===== src/rtl/s2p_nibble_fifo_if.sv =====
// s2p_nibble_fifo_if: serial bit input and buffered word output bus of the deserializer FIFO
interface s2p_nibble_fifo_if #(
  parameter int DW = 4,
  parameter int AW = 2
);
  logic          din;
  logic          din_vld;
  logic          sync_clr;
  logic          dout_rdy;
  logic          ovf_clr;
  logic [DW-1:0] dout;
  logic          dout_vld;
  logic [AW:0]   level;
  logic          ovf;
  modport master(output din, din_vld, sync_clr, dout_rdy, ovf_clr, input dout, dout_vld, level, ovf);
  modport slave(input din, din_vld, sync_clr, dout_rdy, ovf_clr, output dout, dout_vld, level, ovf);
endinterface


===== src/rtl/s2p_nibble_fifo.sv =====
// s2p_nibble_fifo: reassembles serial bits into DW-bit words buffered in a FWFT FIFO with sticky overflow
module s2p_nibble_fifo #(
  parameter int DW        = 4,
  parameter int DEPTH     = 4,
  parameter int AW        = 2,
  parameter int MSB_FIRST = 1
) (
  input logic clk,
  input logic rst,
  s2p_nibble_fifo_if.slave bus
);
  localparam int CW = $clog2(DW);
  logic [CW-1:0] cnt;
  logic [DW-1:0] sr;
  logic [DW-1:0] word;
  logic [DW-1:0] mem [DEPTH];
  logic [AW-1:0] wr_ptr;
  logic [AW-1:0] rd_ptr;
  logic [AW:0]   level;
  logic          ovf;
  logic          last;
  logic          push;
  logic          pop;
  logic          full;
  logic          wr_en;
  // the shift register always holds the word-so-far, so the complete word is one more shift
  always_comb word = MSB_FIRST != 0 ? {sr[DW-2:0], bus.din} : {bus.din, sr[DW-1:1]};
  assign last  = cnt == CW'(DW - 1);
  assign push  = bus.din_vld && !bus.sync_clr && last;
  assign pop   = level != '0 && bus.dout_rdy;
  assign full  = level == (AW+1)'(DEPTH);
  assign wr_en = push && (!full || pop);
  always_ff @(posedge clk) begin
    if (!rst && wr_en) mem[wr_ptr] <= word;
  end
  always_ff @(posedge clk) begin
    if (rst) begin
      cnt    <= '0;
      sr     <= '0;
      wr_ptr <= '0;
      rd_ptr <= '0;
      level  <= '0;
      ovf    <= 1'b0;
    end else begin
      if (bus.sync_clr) begin
        cnt <= '0;
        sr  <= '0;
      end else if (bus.din_vld) begin
        cnt <= last ? '0 : cnt + 1'b1;
        sr  <= word;
      end
      if (wr_en) wr_ptr <= wr_ptr + 1'b1;
      if (pop) rd_ptr <= rd_ptr + 1'b1;
      level <= level + (AW+1)'(wr_en) - (AW+1)'(pop);
      ovf   <= (push && full && !pop) || (ovf && !bus.ovf_clr);
    end
  end
  assign bus.dout     = level != '0 ? mem[rd_ptr] : '0;
  assign bus.dout_vld = level != '0;
  assign bus.level    = level;
  assign bus.ovf      = ovf;
endmodule


===== src/flat_wrapper.sv =====
// flat-port wrapper written by rule: the top's interface ports become plain ports
module s2p_nibble_fifo_flat 
#(
  parameter int DW        = 4,
  parameter int DEPTH     = 4,
  parameter int AW        = 2,
  parameter int MSB_FIRST = 1
)
  (clk, rst, bus_din, bus_din_vld, bus_sync_clr, bus_dout_rdy, bus_ovf_clr, bus_dout, bus_dout_vld, bus_level, bus_ovf);
  s2p_nibble_fifo_if #(.DW(DW), .AW(AW)) bus_i ();
  input logic clk;
  input logic rst;
  input wire logic [$bits(bus_i.din)-1:0] bus_din;
  input wire logic [$bits(bus_i.din_vld)-1:0] bus_din_vld;
  input wire logic [$bits(bus_i.sync_clr)-1:0] bus_sync_clr;
  input wire logic [$bits(bus_i.dout_rdy)-1:0] bus_dout_rdy;
  input wire logic [$bits(bus_i.ovf_clr)-1:0] bus_ovf_clr;
  output wire logic [$bits(bus_i.dout)-1:0] bus_dout;
  output wire logic [$bits(bus_i.dout_vld)-1:0] bus_dout_vld;
  output wire logic [$bits(bus_i.level)-1:0] bus_level;
  output wire logic [$bits(bus_i.ovf)-1:0] bus_ovf;
  assign bus_i.din = bus_din;
  assign bus_i.din_vld = bus_din_vld;
  assign bus_i.sync_clr = bus_sync_clr;
  assign bus_i.dout_rdy = bus_dout_rdy;
  assign bus_i.ovf_clr = bus_ovf_clr;
  assign bus_dout = bus_i.dout;
  assign bus_dout_vld = bus_i.dout_vld;
  assign bus_level = bus_i.level;
  assign bus_ovf = bus_i.ovf;
  s2p_nibble_fifo #(.DW(DW), .DEPTH(DEPTH), .AW(AW), .MSB_FIRST(MSB_FIRST)) u_core (.clk(clk), .rst(rst), .bus(bus_i));
endmodule

===== config.mk =====
export PLATFORM = ihp-sg13g2
export DESIGN_NAME = s2p_nibble_fifo_flat
export DESIGN_NICKNAME = d
export VERILOG_FILES = /design/src/rtl/s2p_nibble_fifo_if.sv /design/src/rtl/s2p_nibble_fifo.sv /design/src/flat_wrapper.sv
export SDC_FILE = /design/constraint.sdc
export NUM_CORES = 1
export LEC_CHECK = 0
export ABC_AREA = 1
export BUFFER_PORTS_ARGS = -buffer_cell sg13g2_buf_4
export CAP_MARGIN = 10
export CORE_UTILIZATION = 50
export CTS_BUF_LIST = sg13g2_buf_8 sg13g2_buf_16
export DETAILED_ROUTE_END_ITERATION = 10
export PLACE_DENSITY_LB_ADDON = 0.08
export SYNTH_ARGS = -nofsm -noshare
export SYNTH_HDL_FRONTEND = slang
export SYNTH_SLANG_ARGS = --single-unit

===== constraint.sdc =====
create_clock -name clk -period 1.3 [get_ports clk]
set_input_delay 0.195 -clock clk [delete_from_list [all_inputs] [get_ports clk]]
set_output_delay 0.195 -clock clk [all_outputs]
set_load 0.02 [all_outputs]

-- Word-level counts from Yosys, hierarchy flattened
Memory sizes are Yosys's and may differ from the RTL's. A register that Yosys moved wholly into a read port is not among the register bits.
Index checks and enable logic that the tools add are counted.
- $add $sub $neg: 5
- equal/unequal tests: 2
- muxes and demuxes: 6
- reduce and logical (&&, ||, !) cells: 17
- operators by type and width (kind ; number):
    $logic_and 1x1->1 ; 8
    $add 2x1->2 const B ; 3
    $mux 2 ; 3
    $logic_not 1->1 ; 5
    $mux 4 ; 1
    $add 3x1->3 ; 1
    $eq 3x3->1 const B ; 1
    $reduce_bool 3->1 ; 1
    $sub 3x1->3 ; 1
    $eq 2x2->1 const B ; 1
    $logic_or 1x1->1 ; 2
    $mux 1 ; 2
    $reduce_or 2->1 ; 1
- flip-flop bits (word level): 13
- memory bits (writable): 16
- bits of input ports: 7
- output and inout port bits: 9
- logic and storage cells: 37
- memories: 1
- memories (memory ; words ; bits a word ; rd ports ; clocked after memory_dff ; write ports ; line ; RTL):
    u_core.mem ; 4 ; 4 ; 1 ; 1 ; 1 ; s2p_nibble_fifo.sv:16 ; logic [DW-1:0] mem [DEPTH];

-- Logic depth before layout (Yosys ltp)
Gate-level depths: netlist of run 1.
- depth after elaboration: 7
- depth in mapped cells: 9
- gate-level depth less buffers: 9

-- Worst setup path before layout of run 1
No wires, ideal clock.
- kind: flip-flop to flip-flop
- from: reg u_core.level[0], in the netlist u_core.bus.level[0]
- to: reg u_core.level[2], in the netlist u_core.bus.level[2]
- setup time: 0.118 ns
- arrival time: 0.992 ns
- data required time: 1.182 ns
- path slack: 0.190 ns
- stages on the path, launching flop included: 9
- path buffers: 0
- clock period less this slack: 1.110 ns
- cells stage by stage: dfrbpq_1 > nor2_1 > nand2_1 > nand3_1 > a21oi_1 > nand3_1 > nand2_1 > nand2_1 > nor2b_1
- cells in the longest elaborated chain, start to end: 6
- elaborated cells on any way between the ends: 8
- those cells by class: add/sub: 2; eq/ne: 1; reduce/logical: 5
- ends and longest elaborated chain (what ; line ; RTL):
    start: declaration ; s2p_nibble_fifo.sv:19 ; logic [AW:0] level;
    start signal: assignment ; s2p_nibble_fifo.sv:54 ; level <= level + (AW+1)'(wr_en) - (AW+1)'(pop);
    $reduce_bool 3->1 * ; -- ;
    named net bus_dout_vld ; flat_wrapper.sv:19 ; output wire logic [$bits(bus_i.dout_vld)-1:0] bus_dout_vld;
    $logic_and 1x1->1 * ; s2p_nibble_fifo.sv:30 ; assign pop = level != '0 && bus.dout_rdy;
    $logic_or 1x1->1 ; s2p_nibble_fifo.sv:32 ; assign wr_en = push && (!full || pop);
    $logic_and 1x1->1 ; s2p_nibble_fifo.sv:32 ;
    $add 3x1->3 ; s2p_nibble_fifo.sv:54 ;
    $sub 3x1->3 * ; s2p_nibble_fifo.sv:54 ;
The timed path passes the listed nets; every way through them passes the cells marked *.
A chain may end at the register's enable or synchronous reset.

==> metrics, run 1 <==
initial antenna violation count=0; highest fanout seen on the critical path=8; final setup violating endpoints=0; Worst Setup Start Kind=flip-flop; wire length of the first global-routing pass=7.08 mm; Port Buffer Count=15; Overflow after GRT=0; Post-Route Skew=0.00372 ns; Peak VDD IR=0.00433 V; Final ANT Viol Nets=0; final wirelength=4.35 mm; mean instance size in the synthesized netlist=16.0 sq um; Max clock buf depth=2; Clock Sink Count=31; routability cong.=0.498; Ant. Diodes=0; worst skew pair latency=0.16 ns; normalized max-slew margin=90.0%; clock-pin transition on the worst setup and hold timing paths=0.02 ns; hold crit path type=primary input to flip-flop; Final HPWL DP=3.46 mm; site row count=18; number of global-route vias before repair=1204; clock tree from TritonCTS=built; buffer type at the clock tree root=sg13g2_buf_8; Pleak=0.118 uW; depth of the CTS H-tree=3; Critical Path Slowest Stage Cell=sg13g2_dfrbpq_1; count of mapped cells out of synthesis=165; unrepaired setup endpoints after global routing=false; Synthesis Warnings=1; Setup Total Neg Slack=0 ns; Pre-Repair DR Iteration Count=4; Core Footprint=0.00490 sq mm; average wire length per cell after detail routing=19.7 um; PnR worst setup slack=0.103 ns; DIE HEIGHT=108 um; fraction of final layout cells sized beyond drive strength 1=15.4%; non-filler instance count after layout=221; outcome=finished, final reports clean; Setup Slack @ Placement=0.0850 ns; Metal4 layer wire length in the routed design=265 um; remaining routing DRC violations=0; global-route usage over all layers=5.91%; total count of hold-check failures in the final report=0; I/O pins=16; power per cell area=629 mW/mm^2; peak per-stage delay on the critical path=0.23 ns; number of distinct library cells after synthesis=19; effective utilization at floorplan=53.8%; Final Max Slew Viols=0; Inserted Clock Buffers=9; count of placed standard cells including taps=211; Metal3 Routed Length=1.69 mm; element type at the critical path end=output pin; # nets final=229; maximum operating frequency=836 MHz; vias per std cell=5.43; leading register cell type out of synthesis=sg13g2_dfrbpq_1; r2r setup slk=0.15 ns; # Taps=0; Worst-Margin Slew=0.250 ns; length of routed wiring on Metal2=2.39 mm; Max-cap violations=0; data arrival time of the worst path=1.00 ns; area of the die=0.0116 sq mm; Setup CP Type=flip-flop to output pin; synthesis-to-finish area growth=25.2%; overall power after layout=2080 uW; pin count of the biggest net entering global routing=9; layout filler cell count=243; cell with the most instances on the worst path=sg13g2_a21oi_1; x dimension of the die=108 um; total standard cell area after synthesis=0.00263 sq mm; Period Utilization, post-route=92.1%; CP cell instances=buf_2 > inv_2 > a21oi_1 > o21ai_1 > a21oi_1 > buf_4; number of buffers inserted for hold repair after clock tree synthesis=0; post-synthesis register bit count=31; max-fanout violation count=0; register area share after synthesis=57.6%; via count=1200; drt first-iter violations=100; Tmin final=1.20 ns; required time worst endpoint=1.11 ns
-- layer usage --
layer   vias to the layer above  share of wire [%]  GRT usage, %
Metal5                        -                  0             0
Metal4                        0                6.1         0.554
Metal3                       40                 39          8.05
Metal2                      509                 55          16.1
Metal1                      651                  -             -
-- sequential cells by signal (all words and copies together), names as in the netlist, named ones only --
| name | flops |
|---|---|
| u_core.cnt | 2 |
| u_core.mem | 16 |
| u_core.sr | 3 |
| u_core.bus.level | 3 |
| u_core.bus.ovf | 1 |
| u_core.rd_ptr | 2 |
| u_core.wr_ptr | 2 |
-- cell families (layout without fill, tap and decap cells) --
logic type | Yosys count | after routing | share of synthesized area [%]
muxes | 2 | 2 | 1.38
DFF | 31 | 31 | 57.6
buffers and inverters | 28 | 54 | 5.92
AOI/OAI and AO/OA | 49 | 49 | 16.9
and+or+nand+nor | 54 | 54 | 17.8
other | 1 | 31 | 0.275
-- layout by cell type, fill, tap and decap left out, drive strengths merged --
| cell type | netlist | final |
|---|---|---|
| a21oi | 25 | 25 |
| a22oi | 1 | 1 |
| and3 | 1 | 1 |
| buf | 1 | 26 |
| dfrbpq | 31 | 31 |
| inv | 27 | 28 |
| mux2 | 2 | 2 |
| nand2 | 21 | 21 |
| nand2b | 1 | 1 |
| nand3 | 6 | 6 |
| nor2 | 14 | 14 |
| nor2b | 3 | 3 |
| nor3 | 8 | 8 |
| o21ai | 23 | 23 |
| tiehi | 1 | 31 |
-- report_power, final --
group	internal (uW)	total, uW	switching, uW
logic	12.7	40.9	28.1
registers	1270	1270	4.32
clock network	508	764	256
-- critical path: cells and delay by family, from the launching register on --
family	cells	cell delay, ns
AO/OA/AOI/OAI	3	0.28
buffers and inverters	3	0.33
flip-flops	1	0.23
-- per-stage QoR --
step / hold WS, ns / instance area [sq um] / util [%]
after floorplan: 0.251 / 2850 / -
after global placement: 0.295 / 3080 / 62.8
after detailed placement: 0.298 / 3080 / 62.8
after CTS: 0.184 / 3290 / 67.3
after global routing: 0.190 / 3300 / 67.3
final: 0.194 / 3300 / 67.3
-- synthesized netlist by cell type, types with 2 or more instances --
cell type        count  area (sq um)
sg13g2_a21oi_1      25           227
sg13g2_dfrbpq_1     31          1520
sg13g2_inv_1        26           142
sg13g2_mux2_1        2          36.3
sg13g2_nand2_1      19           138
sg13g2_nand2_2       2          21.8
sg13g2_nand3_1       6          54.4
sg13g2_nor2_1       13          94.3
sg13g2_nor2b_1       3          27.2
sg13g2_nor3_1        4          36.3
sg13g2_nor3_2        4          65.3
sg13g2_o21ai_1      23           209
-- final cells by class --
class | instances | area (sq um) | area share (%)
Timing Repair Buffer | 17 | 234 | 7.10
Clock inverter | 1 | 5.44 | 0.165
Clock buffer | 9 | 212 | 6.44
Sequential cell | 31 | 1520 | 46.0
Tie cell | 31 | 225 | 6.82
Inverter | 27 | 151 | 4.57
Multi-Input combinational cell | 105 | 953 | 28.9
-- path summary, 6_finish.rpt --
kind	depth (start not counted)	start	endpoint
setup / recovery	6	flip-flop	bus_dout[2]
hold / removal	2	rst	u_core.bus.ovf$_SDFF_PP0_
hold reg to reg	2	u_core.mem[2][2]$_DFFE_PP_	u_core.mem[2][2]$_DFFE_PP_
setup reg to reg	7	u_core.cnt[0]$_SDFFE_PP0P_	u_core.mem[0][0]$_DFFE_PP_
-- repair_timing --
item / in CTS / in global routing
resized for setup: 0 / 2
hold endpoints to repair: 0 / 0
setup buffers: 0 / 0
setup endpoints to repair: 0 / 4
Note: power is estimated with default switching activity, not from simulation.
==> run 2: changes to the inputs <==
==> constraint.sdc (replaced) <==
create_clock -name clk -period 1.08 [get_ports clk]
set_input_delay 0.162 -clock clk [delete_from_list [all_inputs] [get_ports clk]]
set_output_delay 0.162 -clock clk [all_outputs]
set_load 0.02 [all_outputs]
==> run 2 against run 1 <==
The flow now finishes with violations (negative setup slack). Clock power up 23%. Hold slack worse by 0.030 ns. Sequential power up 20%. Wire length up 7.9%. Final cell count up 9.5%. Clock skew down 0.0018 ns.
==> metrics, run 2 (synthesized netlist as in run 1, its figures left out) <==
Setup CP Type=flip-flop to flip-flop (was flip-flop to output pin); clock tree from TritonCTS=built (unchanged); PnR worst setup slack=-0.0224 ns (was 0.103 ns); DIE HEIGHT=108 um (unchanged); startpoint of the worst register-to-register path=u_core.cnt[1]$_SDFFE_PP0P_ (was u_core.cnt[0]$_SDFFE_PP0P_); unrepaired setup endpoints after global routing=true (was false); element type at the critical path end=flip-flop (was output pin); initial antenna violation count=0 (unchanged); wire length of the first global-routing pass=7.73 mm (was 7.08 mm); Overflow after GRT=0 (unchanged); area taken by flip-flops and latches=0.00153 sq mm (was 0.00152 sq mm); Largest regs=u_core.mem x16, u_core.bus.level x3, u_core.sr x3 (unchanged); r2r setup slk=-0.02 ns (was 0.15 ns); routability cong.=0.490 (was 0.498); normalized max-slew margin=91.9% (was 90.0%); depth of the CTS H-tree=3 (unchanged); highest fanout seen on the critical path=4 (was 8); site row count=18 (unchanged); footprint of the multi-input gates=0.00101 sq mm (was 953 sq um); Max clock buf depth=2 (unchanged); area of the die=0.0116 sq mm (unchanged); power per cell area=710 mW/mm^2 (was 629 mW/mm^2); average wire length per cell after detail routing=19.4 um (was 19.7 um); worst hold path cell count=2 (unchanged); Final ANT Viol Nets=0 (unchanged); Port Buffer Count=15 (unchanged); Worst Setup Start Kind=flip-flop (unchanged); # nets final=250 (was 229); r2r endpoint=u_core.mem[0][0]$_DFFE_PP_ (unchanged); Worst-Margin Slew=0.203 ns (was 0.250 ns); most common library cell in the layout ignoring fill and taps=sg13g2_tiehi; max-fanout violation count=0 (unchanged); Period Utilization, post-route=102%; total count of hold-check failures in the final report=0 (unchanged); via count=1333 (was 1200); Clock Sink Count=31 (unchanged); buffer type at the clock tree root=sg13g2_buf_8 (unchanged); number of global-route vias before repair=1322 (was 1204); x dimension of the die=108 um (unchanged); register with the most flip-flops=u_core.mem (unchanged); Setup Slack @ Placement=-0.0537 ns (was 0.0850 ns); remaining routing DRC violations=0 (unchanged); layout filler cell count=233 (was 243); vias per std cell=5.51 (was 5.43); Peak VDD IR=0.00404 V (was 0.00433 V); global-route usage over all layers=6.40% (was 5.91%); number of buffers inserted for hold repair after clock tree synthesis=0 (unchanged); Max-cap violations=0 (unchanged); worst skew pair latency=0.17 ns (was 0.16 ns); drt first-iter violations=103 (was 100); Post-Route Skew=0.00187 ns (was 0.00372 ns); Tmin final=1.10 ns; startpoint of the lowest-slack hold path=rst (unchanged); final setup violating endpoints=2 (was 0); Pre-Repair DR Iteration Count=4 (unchanged); Worst Hold Path EP=u_core.bus.ovf$_SDFF_PP0_ (unchanged); data arrival time of the worst path=1.15 ns (was 1.00 ns); depth of the worst register-to-register path=8 (was 7); Final Max Slew Viols=0 (unchanged); Ant. Diodes=0 (unchanged); violated checks=negative setup slack; pin count of the biggest net entering global routing=9 (unchanged); fraction of final layout cells sized beyond drive strength 1=24.0% (was 15.4%); number of flip-flops under the largest register name=16 (unchanged); final wirelength=4.70 mm (was 4.35 mm); Final HPWL DP=3.46 mm (unchanged); Pleak=0.107 uW (was 0.118 uW); I/O pins=16 (unchanged); hold crit path type=primary input to flip-flop (unchanged); # Taps=0 (unchanged); synthesis-to-finish area growth=35.0% (was 25.2%); maximum operating frequency=907 MHz; Inserted Clock Buffers=9 (unchanged); effective utilization at floorplan=53.8% (unchanged); Core Footprint=0.00490 sq mm (unchanged); required time worst endpoint=1.13 ns (was 1.11 ns); hold_ws=0.164 ns (was 0.194 ns); outcome=complete, but fails checks (was finished, final reports clean); most frequent cells in the layout=31 x sg13g2_tiehi, 27 x sg13g2_dfrbpq_1, 24 x sg13g2_inv_1, 23 x sg13g2_o21ai_1, 22 x sg13g2_a21oi_1 (was 31 x sg13g2_dfrbpq_1, 31 x sg13g2_tiehi, 26 x sg13g2_inv_1, 25 x sg13g2_a21oi_1, 23 x sg13g2_o21ai_1); clock-pin transition on the worst setup and hold timing paths=0.03 ns (was 0.02 ns)
==> run 2: changes by cell type in the layout (fill, tap and decap cells not counted), moves of 2 or more <==
cell and change:
sg13g2_a21oi_1 -3, sg13g2_a21oi_2 +3, sg13g2_buf_1 +16, sg13g2_buf_2 +3, sg13g2_buf_8 +2, sg13g2_dfrbpq_1 -4
sg13g2_dfrbpq_2 +4, sg13g2_inv_1 -2, sg13g2_nand2_1 -7, sg13g2_nand2_2 +7, sg13g2_nor2_1 -3, sg13g2_nor2_2 +3
==> run 2: how the worst max path moves through the flow <==
stage | startpoint | cells after the start | slack, ns | endpoint
floorplan | u_core.bus.level[0]$_SDFF_PP0_ | 7 | 0.0007 | u_core.mem[0][0]$_DFFE_PP_
finish | u_core.cnt[1]$_SDFFE_PP0P_ | 8 | -0.02 | u_core.mem[0][0]$_DFFE_PP_
global placement | bus_din_vld | 10 | -0.004 | u_core.bus.level[2]$_SDFF_PP0_
CTS | u_core.cnt[0]$_SDFFE_PP0P_ | 9 | 0.0007 | u_core.bus.level[2]$_SDFF_PP0_
detailed placement | bus_din_vld | 10 | -0.05 | u_core.bus.level[2]$_SDFF_PP0_
global route | u_core.cnt[1]$_SDFFE_PP0P_ | 8 | -0.10 | u_core.mem[0][0]$_DFFE_PP_
==> run 2: per-stage QoR <==
stage          area [sq um]  setup TNS [ns]  utilization (%)  total power [uW]  std cells
4_1_cts                3450               0             70.5              2540        237
6_report               3560         -0.0231             72.6              2520        242
5_1_grt                3560           -1.05             72.6              2600        242
2_1_floorplan          2860               0                -              1560        195
3_5_place_dp           3220          -0.167             65.7              1590        225
3_3_place_gp           3220        -0.00396             65.7              1590        225
==> run 2: report_power, final <==
| part | switching (uW) | internal (uW) |
|---|---|---|
| Clock | 329 | 612 |
| Combinational | 34.3 | 17.7 |
| Sequential | 5.49 | 1530 |
==> run 2: layout make-up <==
cell class	instances	share of cell area [%]
Sequential cell	31	42.9
Multi-Input combinational cell	105	28.3
Timing Repair Buffer	38	11.9
Inverter	27	4.44
Tie cell	31	6.33
Clock buffer	9	5.97
Clock inverter	1	0.153
==> run 2: worst max-delay path, stage by stage (launching register included) <==
cell,delay (ns)
sg13g2_dfrbpq_2,0.18
sg13g2_nand3_1,0.12
sg13g2_nor2_2,0.10
sg13g2_nand2_2,0.06
sg13g2_inv_2,0.04
sg13g2_nand2_2,0.09
sg13g2_nor3_2,0.14
sg13g2_buf_1,0.10
sg13g2_mux2_1,0.15
==> run 2: per-layer routing <==
layer,GRT usage (%),wire length (um),up-vias
Metal1,-,-,692
Metal5,0,0,-
Metal2,16.8,2440,585
Metal4,0.639,337,0
Metal3,9.18,1910,56
==> run 2: timing repair <==
action                                  4_1_cts  5_1_grt
pin swaps                                     2        8
endpoints found under the setup margin        5       27
setup buffers                                 2        5
resized for setup                             1       22
endpoints found under the hold margin         0        0
==> run 3: changes to the inputs <==
--- a/config.mk
+++ b/config.mk
@@ -12,6 +12,7 @@
 export CTS_BUF_LIST = sg13g2_buf_8 sg13g2_buf_16
 export DETAILED_ROUTE_END_ITERATION = 10
 export PLACE_DENSITY_LB_ADDON = 0.08
+export SETUP_SLACK_MARGIN = 0.02
 export SYNTH_ARGS = -nofsm -noshare
 export SYNTH_HDL_FRONTEND = slang
 export SYNTH_SLANG_ARGS = --single-unit
==> constraint.sdc (replaced) <==
create_clock -name clk -period 1.08 [get_ports clk]
set_input_delay 0.162 -clock clk [delete_from_list [all_inputs] [get_ports clk]]
set_output_delay 0.162 -clock clk [all_outputs]
set_load 0.1 [all_outputs]
==> run 3 against run 2 <==
The run still ends with negative setup slack unresolved. Hold slack is essentially flat. Design area is 3.8% higher. Register-to-register slack barely moved. Die area stayed put. Flip-flop and latch count stayed put. Worst setup slack worse by 0.010 ns. Critical endpoint is now u_core.mem[3][3]$_DFFE_PP_.
==> metrics, run 3 (synthesized netlist as in run 1, its figures left out) <==
Pre-Repair DR Iteration Count=4 (unchanged); clock-pin transition on the worst setup and hold timing paths=0.03 ns (about the same); Final ANT Viol Nets=0 (unchanged); Worst Setup Start Kind=flip-flop (unchanged); buffer type at the clock tree root=sg13g2_buf_8 (unchanged); x dimension of the die=108 um (unchanged); Clock Sink Count=31 (unchanged); length of routed wiring on Metal2=2.48 mm (was 2.44 mm); remaining routing DRC violations=0 (unchanged); worst skew pair latency=0.17 ns (about the same); most frequent cells in the layout=31 x sg13g2_tiehi, 28 x sg13g2_inv_1, 24 x sg13g2_dfrbpq_1, 23 x sg13g2_o21ai_1, 19 x sg13g2_a21oi_1 (was 31 x sg13g2_tiehi, 27 x sg13g2_dfrbpq_1, 24 x sg13g2_inv_1, 23 x sg13g2_o21ai_1, 22 x sg13g2_a21oi_1); vias per std cell=5.27 (was 5.51); fraction of final layout cells sized beyond drive strength 1=28.1% (was 24.0%); most common library cell in the layout ignoring fill and taps=sg13g2_tiehi (unchanged); Metal4 layer wire length in the routed design=425 um (was 337 um); Core Footprint=0.00490 sq mm (unchanged); overall power after layout=2540 uW (was 2520 uW); Critical path destination=u_core.mem[3][3]$_DFFE_PP_ (was u_core.mem[0][0]$_DFFE_PP_); power per cell area=687 mW/mm^2 (was 710 mW/mm^2); outcome=complete, but fails checks (unchanged); number of global-route vias before repair=1255 (was 1322); area of the die=0.0116 sq mm (unchanged); normalized max-slew margin=92.1% (was 91.9%); Post-Place Cell Area=0.00321 sq mm (was 0.00322 sq mm); unrepaired setup endpoints after global routing=true (unchanged); final setup violating endpoints=7 (was 2); cell with the most instances on the worst path=sg13g2_nand2_2 (unchanged); Pleak=0.0997 uW (was 0.107 uW); Critical Path Slowest Stage Cell=sg13g2_dfrbpq_2 (unchanged); startpoint of the worst register-to-register path=u_core.cnt[0]$_SDFFE_PP0P_ (was u_core.cnt[1]$_SDFFE_PP0P_); r2r setup slk=-0.03 ns (was -0.02 ns); register with the most flip-flops=u_core.mem (unchanged); final wirelength=4.68 mm (was 4.70 mm); CP cell instances=nand3_1 > nor2_2 > nand2_2 > inv_2 > nand2_2 > nor3_2 > buf_2 > nor2_1 > a21oi_1 (was nand3_1 > nor2_2 > nand2_2 > inv_2 > nand2_2 > nor3_2 > buf_1 > mux2_1); Overflow after GRT=0 (unchanged); site row count=18 (unchanged); Period Utilization, post-route=103% (was 102%); effective utilization at floorplan=53.8% (unchanged); global-route usage over all layers=6.12% (was 6.40%); worst hold path cell count=2 (unchanged); # nets final=253 (was 250); Largest regs=u_core.mem x16, u_core.bus.level x3, u_core.sr x3 (unchanged); element type at the critical path end=flip-flop (unchanged); r2r endpoint=u_core.mem[3][3]$_DFFE_PP_ (was u_core.mem[0][0]$_DFFE_PP_); pin count of the biggest net entering global routing=9 (unchanged); drt first-iter violations=166 (was 103); Port Buffer Count=15 (unchanged); Peak VDD IR=0.00512 V (was 0.00404 V); violated checks=negative setup slack (unchanged); max-fanout violation count=0 (unchanged); depth of the CTS H-tree=3 (unchanged); wire length of the first global-routing pass=7.34 mm (was 7.73 mm); number of buffers inserted for hold repair after clock tree synthesis=0 (unchanged); number of flip-flops under the largest register name=16 (unchanged); Tmin final=1.11 ns (was 1.10 ns); PnR worst setup slack=-0.0325 ns (was -0.0224 ns); origin of the worst setup path=u_core.cnt[0]$_SDFFE_PP0P_ (was u_core.cnt[1]$_SDFFE_PP0P_); Post-Route Skew=0.00357 ns (was 0.00187 ns); Final Max Slew Viols=0 (unchanged); Inserted Clock Buffers=9 (unchanged); # Taps=0 (unchanged); peak per-stage delay on the critical path=0.19 ns (was 0.18 ns); Final HPWL DP=3.45 mm (was 3.46 mm); Setup Total Neg Slack=-0.156 ns (was -0.0231 ns); Metal3 Routed Length=1.77 mm (was 1.91 mm); final standard cell area without fillers=0.00369 sq mm (was 0.00356 sq mm); synthesis-to-finish area growth=40.1% (was 35.0%); hold_ws=0.164 ns (about the same); highest fanout seen on the critical path=6 (was 4); Setup CP Type=flip-flop to flip-flop (unchanged); DIE HEIGHT=108 um (unchanged); initial antenna violation count=0 (unchanged); I/O pins=16 (unchanged); hold crit path type=primary input to flip-flop (unchanged); total count of hold-check failures in the final report=0 (unchanged); required time worst endpoint=1.13 ns (about the same); Max clock buf depth=2 (unchanged); maximum operating frequency=899 MHz (was 907 MHz); via count=1313 (was 1333); data arrival time of the worst path=1.16 ns (was 1.15 ns); depth of the worst register-to-register path=9 (was 8); average wire length per cell after detail routing=18.8 um (was 19.4 um); clock tree from TritonCTS=built (unchanged); Ant. Diodes=0 (unchanged); Max-cap violations=0 (unchanged); Worst-Margin Slew=0.198 ns (was 0.203 ns); routability cong.=0.489 (was 0.490)
## run 3: report_power, final
part           switching, uW  internal (uW)
registers               6.55           1530
clock network            327            623
logic                   35.4           17.4
total                    369           2170
## run 3: stage by stage
step	utilization, %	instances	setup slack [ns]
after floorplan	-	195	-0.264
after global placement	65.6	219	0.00584
after detailed placement	65.6	219	-0.0541
after CTS	73.1	245	0.0225
after global routing	75.3	249	-0.131
final	75.3	249	-0.0325
## run 3: worst min path at each step
stage,endpoint,slack (ns),startpoint
after CTS,flip-flop,0.16,rst
after global placement,u_core.mem[3][3]$_DFFE_PP_,0.29,u_core.mem[3][3]$_DFFE_PP_
after detailed placement,u_core.mem[1][0]$_DFFE_PP_,0.30,u_core.mem[1][0]$_DFFE_PP_
after global routing,flip-flop,0.16,rst
after floorplan,u_core.bus.ovf$_SDFF_PP0_,0.22,rst
final,u_core.bus.ovf$_SDFF_PP0_,0.16,rst
## run 3: repair_timing
| item | 4_1_cts | 5_1_grt |
|---|---|---|
| gates resized for setup | 7 | 24 |
| cloned | 0 | 0 |
| setup endpoints to repair | 12 | 25 |
| pin swaps | 2 | 4 |
| setup buffers | 12 | 8 |
## run 3: routing by layer
| layer | vias to the layer above | global-route usage (%) | part of all wire, % |
|---|---|---|---|
| Metal4 | 0 | 0.128 | 9.1 |
| Metal3 | 72 | 8.60 | 38 |
| Metal2 | 540 | 16.8 | 53 |
| Metal5 | - | 0 | 0 |
| Metal1 | 701 | - | - |
## run 3: final cells by class
cell class / instances / area (sq um)
clock buffers: 9 / 212
clock inverters: 5 / 27.2
fillers: 231 / 1210
inverters: 27 / 158
multi-input cells: 105 / 1040
flip-flops and latches: 31 / 1530
tie cells: 31 / 225
repair buffers: 41 / 501
## run 3: critical path: cells and delay by family, from the launching register on
| kind | cells | cell delay, ns |
|---|---|---|
| and+or+nand+nor | 6 | 0.56 |
| DFF | 1 | 0.19 |
| AOI/OAI and AO/OA | 1 | 0.06 |
| buffers and inverters | 2 | 0.18 |
